==> config.mk <==
export PLATFORM = asap7
export DESIGN_NAME = branch_resolution_unit
export DESIGN_NICKNAME = d
export VERILOG_FILES = /design/src/rtl/branch_resolution_unit.sv
export SDC_FILE = /design/constraint.sdc
export NUM_CORES = 1
export LEC_CHECK = 0
export BUFFER_PORTS_ARGS = -buffer_cell BUFx4_ASAP7_75t_R
export CORE_ASPECT_RATIO = 1.5
export CORE_MARGIN = 1
export CORE_UTILIZATION = 60
export CORNER = BC
export CTS_BUF_LIST = BUFx2_ASAP7_75t_R BUFx4_ASAP7_75t_R BUFx8_ASAP7_75t_R
export CTS_CLUSTER_DIAMETER = 5
export DETAILED_ROUTE_END_ITERATION = 8
export GPL_TIMING_DRIVEN = 0
export PLACE_DENSITY = 0.81
export SLEW_MARGIN = 20
export SYNTH_ARGS = -nofsm -noshare
export SYNTH_HDL_FRONTEND = slang
export SYNTH_SLANG_ARGS = --single-unit
==> constraint.sdc <==
# times in ps, capacitances in fF
create_clock -name clk -period 514 [get_ports clk]
set_input_delay 51.4 -clock clk [delete_from_list [all_inputs] [get_ports clk]]
set_output_delay 51.4 -clock clk [all_outputs]
set_load 2 [all_outputs]
==> src/rtl/branch_resolution_unit.sv <==
// branch_resolution_unit: in-flight branch FIFO that checks predictions at resolve time,
// raises the registered flush/redirect and predictor update, and keeps saturating statistics.
module branch_resolution_unit #(
    parameter int DEPTH = 4,
    parameter int CNT_W = 16
) (
    input  logic             clk,
    input  logic             rst_n,
    input  logic             dec_valid,
    input  logic [31:0]      dec_pc,
    input  logic             dec_pred_taken,
    input  logic [31:0]      dec_pred_target,
    input  logic             res_valid,
    input  logic             res_taken,
    input  logic [31:0]      res_target,
    output logic             upd_valid,
    output logic             upd_taken,
    output logic [31:0]      upd_pc,
    output logic             flush,
    output logic [31:0]      redirect_pc,
    output logic             full,
    output logic             err_overflow,
    output logic             err_underflow,
    output logic [CNT_W-1:0] branch_count,
    output logic [CNT_W-1:0] mispredict_count
);
    localparam int AW = $clog2(DEPTH);

    logic [31:0]      r_pc  [DEPTH];
    logic             r_pt  [DEPTH];
    logic [31:0]      r_tgt [DEPTH];
    logic [AW-1:0]    r_head, r_tail;
    logic [AW:0]      r_count;
    logic             r_upd_valid, r_upd_taken, r_flush, r_ovf, r_unf;
    logic [31:0]      r_upd_pc, r_redirect;
    logic [CNT_W-1:0] r_br_cnt, r_mis_cnt;

    logic             w_full, w_empty, w_pop, w_mis, w_push, w_ovf;
    logic [31:0]      w_redirect;

    assign w_full  = r_count == (AW+1)'(DEPTH);
    assign w_empty = r_count == '0;
    assign w_pop   = res_valid && !w_empty;
    assign w_mis   = w_pop && (res_taken != r_pt[r_head] ||
                               (res_taken && res_target != r_tgt[r_head]));
    // A push alongside a mispredicted pop is wrong-path and simply vanishes.
    assign w_push  = dec_valid && !w_full && !w_mis;
    assign w_ovf   = dec_valid && w_full && !w_mis;
    assign w_redirect = res_taken ? res_target : r_pc[r_head] + 32'd4;

    always_ff @(posedge clk) begin
        if (w_push) begin
            r_pc[r_tail]  <= dec_pc;
            r_pt[r_tail]  <= dec_pred_taken;
            r_tgt[r_tail] <= dec_pred_target;
        end
    end

    always_ff @(posedge clk or negedge rst_n) begin
        if (!rst_n) begin
            r_head      <= '0;
            r_tail      <= '0;
            r_count     <= '0;
            r_upd_valid <= 1'b0;
            r_upd_taken <= 1'b0;
            r_upd_pc    <= '0;
            r_flush     <= 1'b0;
            r_redirect  <= '0;
            r_ovf       <= 1'b0;
            r_unf       <= 1'b0;
            r_br_cnt    <= '0;
            r_mis_cnt   <= '0;
        end else begin
            r_upd_valid <= w_pop;
            r_flush     <= w_mis;
            if (w_pop) begin
                r_upd_taken <= res_taken;
                r_upd_pc    <= r_pc[r_head];
            end
            if (w_mis) begin
                r_redirect <= w_redirect;
                r_head     <= r_head + AW'(1);
                r_tail     <= r_head + AW'(1);
                r_count    <= '0;
            end else begin
                r_head  <= r_head + AW'(w_pop);
                r_tail  <= r_tail + AW'(w_push);
                r_count <= r_count + (AW+1)'(w_push) - (AW+1)'(w_pop);
            end
            if (w_ovf)
                r_ovf <= 1'b1;
            if (res_valid && w_empty)
                r_unf <= 1'b1;
            if (w_pop && !(&r_br_cnt))
                r_br_cnt <= r_br_cnt + CNT_W'(1);
            if (w_mis && !(&r_mis_cnt))
                r_mis_cnt <= r_mis_cnt + CNT_W'(1);
        end
    end

    assign upd_valid        = r_upd_valid;
    assign upd_taken        = r_upd_taken;
    assign upd_pc           = r_upd_pc;
    assign flush            = r_flush;
    assign redirect_pc      = r_redirect;
    assign full             = w_full;
    assign err_overflow     = r_ovf;
    assign err_underflow    = r_unf;
    assign branch_count     = r_br_cnt;
    assign mispredict_count = r_mis_cnt;
endmodule

# Yosys cells after proc, flatten, opt, wreduce, memory -nomap -nowiden

Memory sizes are Yosys's and may differ from the RTL's.
Index checks and enable logic that the tools add are counted.

Register bits after elaboration: 108
Memories kept: 3
Input bits: 102
Memory bits (writable): 260

Reductions and logical operators: 19
Equality and inequality tests: 3
Muxes and demuxes: 6
$add $sub $neg: 8

Memory list:

| name  | words | width | rd ports | clocked after Yosys merged registers in | wr ports | line | RTL |
|---|---|---|---|---|---|---|---|
| r_pc  | 4     | 32    | 1        | 0                                       | 1        | 29   | `logic [31:0] r_pc [DEPTH];` |
| r_tgt | 4     | 32    | 1        | 0                                       | 1        | 31   | `logic [31:0] r_tgt [DEPTH];` |
| r_pt  | 4     | 1     | 1        | 0                                       | 1        | 30   | `logic r_pt [DEPTH];` |

Operators by type and width:

| cell                    | count |
|---|---|
| $add A16 B1 Y16 const B | 2 |
| $add A32 B3 Y32 const B | 1 |
| $mux W32                | 1 |
| $ne A32 B32 Y1          | 1 |
| $reduce_and A16 Y1      | 2 |
| $logic_and A1 B1 Y1     | 10 |
| $logic_not A1 Y1        | 5 |
| $add A2 B1 Y2           | 2 |
| $mux W2                 | 2 |
| $add A3 B1 Y3           | 1 |
| $eq A3 B3 Y1 const B    | 1 |
| $logic_not A3 Y1        | 1 |
| $mux W3                 | 1 |
| $sub A3 B1 Y3           | 1 |
| $add A2 B1 Y2 const B   | 1 |
| $mux W1                 | 2 |
| $logic_or A1 B1 Y1      | 1 |
| $ne A1 B1 Y1            | 1 |

# Logic depth before layout (Yosys ltp)

Gate-level depths: netlist of the first run.
An unclocked memory read counts as a cell.

Word-level depth: 10
Gate-level depth with buffers: 17
Depth with buffers taken out: 12

# Worst setup path after synthesis of the first run

OpenSTA, ideal clock, no wires.

Path type: flip-flop to flip-flop
Start: register r_head[0]
End: register r_count[2]
Data required time: 499.4 ps
Cell stages (with the launch flop): 18
Path buffers: 6
Arrival time: 363.1 ps
Path slack: 136.2 ps
Cell sequence: DFFASRHQNx1 > BUFx6f > BUFx12f > BUFx2 > NAND2x1 > OA211x2 > AO21x1 > XNOR2x2 > AND4x1 > AND3x1 > AO21x1 > BUFx6f > BUFx6f > BUFx3 > AOI21x1 > FAx1 > XNOR2x2 > AND2x2

Word-level cells in the longest chain between the ends: 10

RTL lines:

| item                   | line | RTL |
|---|---|---|
| from (decl)            | 32   | `logic [AW-1:0] r_head, r_tail;` |
| from (signal assigned) | 82   | `r_head <= r_head + AW'(1);` |
| from (signal assigned) | 86   | `r_head <= r_head + AW'(w_pop);` |
| $mem_v2 Z4 W32         | n/a  |  |
| $ne A32 B32 Y1         | 45   | `(res_taken && res_target != r_tgt[r_head]));` |
| $logic_and A1 B1 Y1    | 45   |  |
| $logic_or A1 B1 Y1 *   | 44   | `assign w_mis = w_pop && (res_taken != r_pt[r_head] \|\|` |
| $logic_and A1 B1 Y1 *  | 44   |  |
| $logic_not A1 Y1       | 47   | `assign w_push = dec_valid && !w_full && !w_mis;` |
| $logic_and A1 B1 Y1    | 47   |  |
| $add A3 B1 Y3          | 88   | `r_count <= r_count + (AW+1)'(w_push) - (AW+1)'(w_pop);` |
| $sub A3 B1 Y3          | 88   |  |
| $mux W3 *              | 80   | `if (w_mis) begin` |
| to (signal assigned)   | 88   |  |
| to (decl)              | 33   | `logic [AW:0] r_count;` |

Every way passes the cells marked *; elsewhere a longest branch is shown, timed or not.
A chain may end at the register's enable or synchronous reset.

# Worst setup path after layout of the first run

Ends and elaborated chain as after synthesis.

==> results by group, run 1 <==
Floorplan
  • Core area: 440 sq um
  • Row count: 95
  • Starting Density: 60.6%
  • Die height: 27.8 um
  • DIE AREA: 535 sq um
  • Boundary Pins: 204
  • Horiz. Die Dim: 19.2 um

Cells and area
  • Area grow syn2layout: 15.7%
  • Final instance area: 309 sq um
  • Most common cell after layout, fill and taps aside: AO21x1
  • Ant diodes: 0
  • Nets: 2485
  • Core Util, Final: 70.1%
  • Layout Cells excl Fill: 2603
  • Register Area: 117 sq um
  • Commonest non-fill, non-tap cells in the layout: 387 x AO21x1, 260 x DFFHQNx1, 208 x INVx1, 207 x NOR2x1, 203 x BUFx4
  • Layout cell share with drive strength beyond 1: 32.4%
  • Filler cells: 2363
  • Area of the multi-input gates: 129 sq um

GRT
  • M4 Use GR: 4.85%
  • Wire length of the first global-routing pass: 10300 um
  • GR Util M3: 34.1%
  • Vias in the first global route: 18100
  • Total track usage: 15.6%
  • GRT busiest layer: M3
  • Largest net degree at the start of global routing: 109
  • M2 GRT Util: 33.0%
  • GRT overflow: 0

Routing
  • 1st-pass router iterations: 4
  • DR vias/cell: 7.66
  • Starting DRT DRC Count: 456
  • DRC errors left: 0
  • Vias after detailed routing: 19900
  • Total wire length: 7030 um
  • Avg WL per Cell: 2.70 um
  • Routed Antenna Nets: 0

Setup path
  • Critical Path Sink Type: flop
  • Largest stage delay, worst path: 43 ps
  • R2R cell count: 16
  • Crit-path max FO: 10
  • Critical path cell sequence: BUFx6f, BUFx3, BUFx2, OA211x2, AO21x1, XNOR2x2, AND4x1, AND3x1, AO21x1, BUFx6f, BUFx2, AND2x2, AO21x1, FAx1, XNOR2x2, AND2x2
  • Slowest CP cell: DFFASRHQNx1
  • Worst path most repeated cell: AO21x1
  • FF-to-FF setup slack: 80 ps
  • R2R Path Start: r_head[0]$_DFF_PN0_
  • CP startpoint: r_head[0]$_DFF_PN0_
  • CP Launch Type: flop
  • R2r endpoint: r_count[2]$_DFF_PN0_
  • WP data arrival: 484 ps
  • CP Class: flop to flop
  • Critical Path RT: 565 ps

Placed design
  • RePlAce Congestion: 0.634
  • Post-DP HPWL: 5430 um
  • Dpl cells: 2527
  • IO buf count: 202
  • DP Area: 298 sq um

Clock tree
  • TritonCTS Sinks: 368
  • Clk root buf: BUFx8
  • CTS-repair resized insts: 0
  • Post-CTS Setup Bufs: 0
  • CTS clock-pin slew for the worst setup and hold paths: 13 ps
  • Htree depth: 2
  • Worst skew pair latency: 66 ps
  • CTS Hold Bufs: 0
  • CTS tree: built
  • CTS Buffer Depth: 3
  • Total CTS buffers: 43

Timing
  • Slew headroom: 16.9%
  • Fmax: 2310 MHz
  • Final setup viols: 0
  • Worst-Margin Slew: 266 ps
  • Pins Over Slew Limit: 0
  • Min cycle time layout: 434 ps
  • Final Hold Viols: 0
  • Total Neg Setup Slack: 0 ps
  • RSZ-0062 raised after global routing: no
  • Period utilization: 84.4%
  • Final Skew: 5.82 ps

Logic synthesis
  • Adder-cell share of the synthesized area: 0.0765%
  • Syn. warnings: 1
  • Post-synthesis cell type count: 43
  • Synth async-reset ratio: 29.3%
  • Most used DFF post-synth: DFFHQNx1
  • Synthesized area per cell: 0.132 sq um
  • Synth Cell Area: 267 sq um
  • Cells after synthesis: 2028
  • Compound-Gate Fraction of Synth Area: 23.0%
  • Post-synthesis xor/xnor area fraction: 3.73%
  • Register area share after synthesis: 43.8%
  • Number of synthesized register bits: 368
  • Largest family of logic cells by synthesized area: compound AO/OA/AOI/OAI gates
  • Simple-Gate Fraction of Synth Area: 21.6%

Power and ir drop
  • Lkg Pwr: 182 nW
  • Maximum VDD drop: 5.24 mV
  • PD cells: 22300 nW/um^2

Run status
  • Status: completed

Min path
  • Hold Crit Class: input port to async pin

Run
  • Max Cap Violations: 0
## per-stage QoR
step	worst slack [ps]	power [mW]	hold WS, ps
floorplan	136	5.23	34.5
global placement	95.3	5.92	37.1
detailed placement	92.5	5.97	37.7
CTS	87.8	6.83	2.24
global route	74.2	7.03	2.35
finish	80.3	6.87	5.56
## cell families after synthesis
kind of cell             after synthesis
AND/OR/NAND/NOR                      633
AO/OA/AOI/OAI                        616
flip-flops                           368
buffers and inverters                347
XOR/XNOR                              62
adder cells (fa/ha/maj)                1
other                                  1
## routing by layer
metal / part of all wire (%) / up-vias / routed length (um)
M5: 3.6 / 4 / 254
M7: 0.014 / - / 1
M3: 51 / 1641 / 3560
M2: 31 / 10800 / 2180
M4: 15 / 206 / 1020
M6: 0 / 2 / 0
M1: - / 7323 / -
## worst max-delay path: cells and delay by family (launching register included)
| family | cells | cell delay, ps |
|---|---|---|
| buffers and inverters | 5 | 117 |
| AND/OR/NAND/NOR | 4 | 93 |
| AO/OA/AOI/OAI | 4 | 92 |
| XOR/XNOR | 2 | 48 |
| flip-flops | 1 | 43 |
| adder cells (fa/ha/maj) | 1 | 16 |
## area by class of cell
type	count	area share (%)
clock inverters	15	0.416
tie cells	108	1.53
inverters	209	2.97
plain buffers	138	3.75
flip-flops and latches	368	37.8
clock buffers	61	3.14
repair buffers	202	6.68
well taps	190	1.80
multi-input cells	1312	41.9
## synth_stat cells (6+ instances only)
cell | n | area [sq um]
XNOR2x2 | 45 | 7.22
OR3x1 | 41 | 3.59
AO21x1 | 387 | 33.9
BUFx3 | 34 | 2.97
NOR2x1 | 207 | 18.1
AND3x1 | 85 | 7.44
BUFx2 | 94 | 6.85
OAI21x1 | 47 | 5.48
AND4x1 | 16 | 1.63
AOI22x1 | 6 | 0.875
AO211x2 | 8 | 1.87
NAND3x1 | 14 | 2.25
INVx1 | 207 | 9.05
DFFHQNx1 | 260 | 75.8
OA211x2 | 64 | 7.46
XOR2x2 | 17 | 2.73
AOI21x1 | 11 | 1.28
OR4x1 | 13 | 1.33
AND5x1 | 8 | 0.933
OA21x2 | 73 | 7.45
DFFASRHQNx1 | 108 | 40.9
NAND2x1 | 97 | 8.49
OR2x2 | 61 | 5.34
AND2x2 | 84 | 7.35
## worst max path at each step
stage | to | slack, ps
4_1_cts | r_count[2]$_DFF_PN0_ | 88
3_5_place_dp | r_count[2]$_DFF_PN0_ | 92
5_1_grt | r_count[2]$_DFF_PN0_ | 74
3_3_place_gp | r_count[2]$_DFF_PN0_ | 95
2_1_floorplan | r_count[2]$_DFF_PN0_ | 136
6_report | r_count[2]$_DFF_PN0_ | 80
## state kept, by name (all words and copies together), names as in the netlist, 2 cells and up
register	cells
r_pc	128
r_tgt	128
redirect_pc	32
upd_pc	32
branch_count	16
mispredict_count	16
r_pt	4
r_count	3
r_head	2
r_tail	2
## power breakdown
group | internal (mW) | total [mW] | switching [mW]
Clock | 0.486 | 0.888 | 0.403
Combinational | 1.86 | 3.64 | 1.79
Sequential | 2.00 | 2.34 | 0.334
No activity file was read; power rests on OpenSTA's default activity.
==> run 2: changes to the inputs <==
--- a/config.mk
+++ b/config.mk
@@ -5,16 +5,17 @@
 export SDC_FILE = /design/constraint.sdc
 export NUM_CORES = 1
 export LEC_CHECK = 0
+export ABC_AREA = 1
 export BUFFER_PORTS_ARGS = -buffer_cell BUFx4_ASAP7_75t_R
 export CORE_ASPECT_RATIO = 1.5
 export CORE_MARGIN = 1
-export CORE_UTILIZATION = 60
+export CORE_UTILIZATION = 56
 export CORNER = BC
 export CTS_BUF_LIST = BUFx2_ASAP7_75t_R BUFx4_ASAP7_75t_R BUFx8_ASAP7_75t_R
 export CTS_CLUSTER_DIAMETER = 5
 export DETAILED_ROUTE_END_ITERATION = 8
 export GPL_TIMING_DRIVEN = 0
-export PLACE_DENSITY = 0.81
+export PLACE_DENSITY = 0.79
 export SLEW_MARGIN = 20
 export SYNTH_ARGS = -nofsm -noshare
 export SYNTH_HDL_FRONTEND = slang
==> constraint.sdc (replaced) <==
# times in ps, capacitances in fF
create_clock -name clk -period 360 [get_ports clk]
set_input_delay 36 -clock clk [delete_from_list [all_inputs] [get_ports clk]]
set_output_delay 36 -clock clk [all_outputs]
set_load 2 [all_outputs]
==> results by group, run 2 <==
Timing
  • RSZ-0062 raised after global routing: yes
  • Period utilization: 99.8% (+15 points)
  • Worst-Margin Slew: 84.1 ps (-182 ps)
  • Min cycle time layout: 359 ps (-74.4 ps)
  • Final Hold Viols: 0 (unchanged)
  • Slew headroom: 73.7% (+57 points)
  • Final Skew: 6.80 ps (+0.978 ps)
  • Final setup viols: 0 (unchanged)
  • Pins Over Slew Limit: 0 (unchanged)
  • Fmax: 2780 MHz (+21%)
  • Total Neg Setup Slack: 0 ps (unchanged)

Setup path
  • CP startpoint: r_head[0]$_DFF_PN0_
  • Critical path cell sequence: BUFx6f, INVx8, BUFx6f, BUFx3, BUFx3, AO21x1, OA22x2, NAND3x1, NOR2x1, NAND2x1, NOR2x1, NAND2x1, AND2x2, OAI21x1, AOI21x1
  • Critical Path Sink Type: flop
  • CP Launch Type: flop
  • Crit-path max FO: 10 (unchanged)
  • Critical Path RT: 415 ps (-149 ps)
  • Largest stage delay, worst path: 43 ps (about the same)
  • CP Class: flop to flop
  • Slowest CP cell: DFFASRHQNx1
  • WP data arrival: 414 ps (-70 ps)
  • R2R Path Start: r_head[0]$_DFF_PN0_

GRT
  • Wire length of the first global-routing pass: 13700 um (+33%)
  • Largest net degree at the start of global routing: 109 (unchanged)
  • GRT overflow: 0 (unchanged)
  • Total track usage: 15.8% (+0.20 points)
  • Vias in the first global route: 23900 (+32%)

Placed design
  • Post-DP HPWL: 7050 um (+30%)
  • DP Area: 367 sq um (+23%)
  • IO buf count: 203 (+0.50%)
  • Dpl cells: 3265 (+29%)
  • RePlAce Congestion: 0.639 (+0.77%)

Floorplan
  • DIE AREA: 703 sq um (+31%)
  • Starting Density: 56.7% (-3.9 points)
  • Horiz. Die Dim: 22.0 um (+14%)
  • Row count: 110 (+16%)
  • Core area: 592 sq um (+34%)
  • Boundary Pins: 204 (unchanged)
  • Die height: 32.0 um (+15%)

Routing
  • M4 wire length: 1110 um (+8.6%)
  • Routed wl M3: 5050 um (+42%)
  • Vias after detailed routing: 26000 (+31%)
  • DRC errors left: 0 (unchanged)
  • WL M2: 2860 um (+31%)
  • 1st-pass router iterations: 6 (+2)
  • DR vias/cell: 7.35 (-4.0%)
  • Routed Antenna Nets: 0 (unchanged)
  • Total wire length: 9590 um (+37%)
  • Starting DRT DRC Count: 468 (+2.6%)
  • Avg WL per Cell: 2.71 um (+0.27%)

Clock tree
  • Total CTS buffers: 46 (+7.0%)
  • CTS tree: built
  • Clk root buf: BUFx8
  • Htree depth: 2 (unchanged)
  • TritonCTS Sinks: 368 (unchanged)
  • Worst skew pair latency: 70 ps (+4 ps)
  • CTS clock-pin slew for the worst setup and hold paths: 13 ps (about the same)
  • CTS Buffer Depth: 3 (unchanged)

Cells and area
  • Layout Cells excl Fill: 3544 (+36%)
  • Most common cell after layout, fill and taps aside: INVx1
  • Ant diodes: 0 (unchanged)
  • Largest regs: r_pc (128), r_tgt (128)
  • Nets: 3394 (+37%)
  • Filler cells: 3073 (+30%)
  • Final instance area: 403 sq um (+30%)
  • Area grow syn2layout: 20.0%
  • Commonest non-fill, non-tap cells in the layout: 479 x INVx1, 433 x NOR2x1, 260 x DFFHQNx1, 255 x OAI21x1, 254 x NAND2x1
  • Layout cell share with drive strength beyond 1: 23.3% (-9.0 points)

Logic synthesis
  • Post-synthesis xor/xnor area fraction: 2.34% (-1.4 points)
  • Synth async-reset ratio: 29.3% (unchanged)
  • Synth top cells by count: 479 x INVx1, 436 x NOR2x1, 260 x DFFHQNx1
  • Cells after synthesis: 2735 (+35%)
  • Synth area leader: DFFHQNx1
  • Count leader, synth: INVx1
  • Largest family of logic cells by synthesized area: simple AND/OR/NAND/NOR gates
  • Adder-cell share of the synthesized area: 0.0608% (-0.016 points)
  • Synth Cell Area: 336 sq um (+26%)
  • Post-synthesis cell type count: 36 (-16%)
  • Syn. warnings: 1 (unchanged)
  • Simple-Gate Fraction of Synth Area: 27.8% (+6.2 points)
  • Compound-Gate Fraction of Synth Area: 24.3% (+1.3 points)
  • Synthesized area per cell: 0.123 sq um (-6.8%)
  • Area contributors post-synth: DFFHQNx1 23%, DFFASRHQNx1 12%, NOR2x1 11%
  • Most used DFF post-synth: DFFHQNx1
  • Number of synthesized register bits: 368 (unchanged)
  • Register area share after synthesis: 34.8% (-9.0 points)
  • Share of the synthesized area in the top cell type: 22.6% (-5.8 points)

Min path
  • Hold Crit Class: input port to flop
  • Worst min-delay path startpoint: dec_pc[11]

Power and ir drop
  • Maximum VDD drop: 8.65 mV (+65%)
  • Lkg Pwr: 220 nW (+21%)
  • PD cells: 30500 nW/um^2 (+37%)

Run status
  • Status: completed

Run
  • Max Cap Violations: 0 (unchanged)
run 2: metal layers:
layer | GRT usage, % | up-vias | part of all wire [%]
M1 | - | 9581 | -
M2 | 32.0 | 14100 | 30
M4 | 3.34 | 364 | 12
M3 | 35.2 | 1997 | 53
M6 | 0 | 10 | 0.010
M7 | 0 | - | 0.28
M5 | 6.03 | 8 | 5.6
run 2: layout make-up:
class                           instances  area, sq um  share of cell area (%)
Timing Repair inverter                  1       0.0875                  0.0217
Inverter                              481         21.2                    5.27
Clock inverter                         18         1.91                   0.474
Tap cell                              220         6.42                    1.59
Clock buffer                           63         9.72                    2.42
Multi-Input combinational cell       1716          184                    45.6
Buffer                                169         20.3                    5.05
Sequential cell                       368          117                    29.0
Tie cell                              108         4.72                    1.17
Timing Repair Buffer                  400         37.8                    9.38
run 2: worst max-delay path: cells and delay by family (launching register included):
family | cells | cell delay, ps
compound gates | 4 | 63
simple gates | 6 | 117
buf+inv | 5 | 107
flops | 1 | 43
run 2: per-stage QoR:
stage / power, mW / utilization (%) / hold slack, ps / setup slack (ps)
after floorplan: 9.02 / - / 19.1 / 29.1
after global placement: 10.3 / 62.1 / 36.9 / -17.2
after detailed placement: 10.4 / 62.1 / 37.5 / -20.7
after CTS: 11.8 / 66.2 / 0.00720 / -4.71
after global routing: 12.6 / 68.0 / 0.144 / -5.59
final: 12.3 / 68.0 / 3.02 / 0.707
run 2: worst paths after layout:
check / end / slack (ps) / cells past startpoint
setup / recovery: redirect_pc[23]$_DFFE_PN0P_ / 0.7 / 15
hold / removal: r_pc[3][11]$_DFFE_PP_ / 3 / 4
setup reg to reg: redirect_pc[23]$_DFFE_PN0P_ / 0.7 / 15
hold reg to reg: branch_count[15]$_DFFE_PN0P_ / 37 / 1
max in group asynchronous: redirect_pc[4]$_DFFE_PN0P_ / 262 / 6
min in group asynchronous: upd_pc[25]$_DFFE_PN0P_ / 5 / 4
run 2: timing repair:
item / in CTS / in global routing
setup buffers: 14 / 34
pin swaps: 10 / 26
cloned: 2 / 13
endpoints found under the hold margin: 276 / 14
gates resized for setup: 66 / 124
setup endpoints to repair: 221 / 271
hold buffers: 132 / 2
run 2: logic make-up (layout without fill, tap and decap cells):
logic type               Yosys count  in the layout
AO/OA/AOI/OAI                    744            744
XOR/XNOR                          49             49
adder cells (fa/ha/maj)            1              1
buffers and inverters            651           1132
flip-flops                       368            368
other                              1            108
AND/OR/NAND/NOR                  921            922
run 2: report_power, final:
part	internal, mW	leakage [nW]	switching, mW	total (mW)
sequential	2.86	51.8	0.471	3.34
clock	0.702	9.28	0.624	1.33
combinational	3.02	159	4.59	7.62
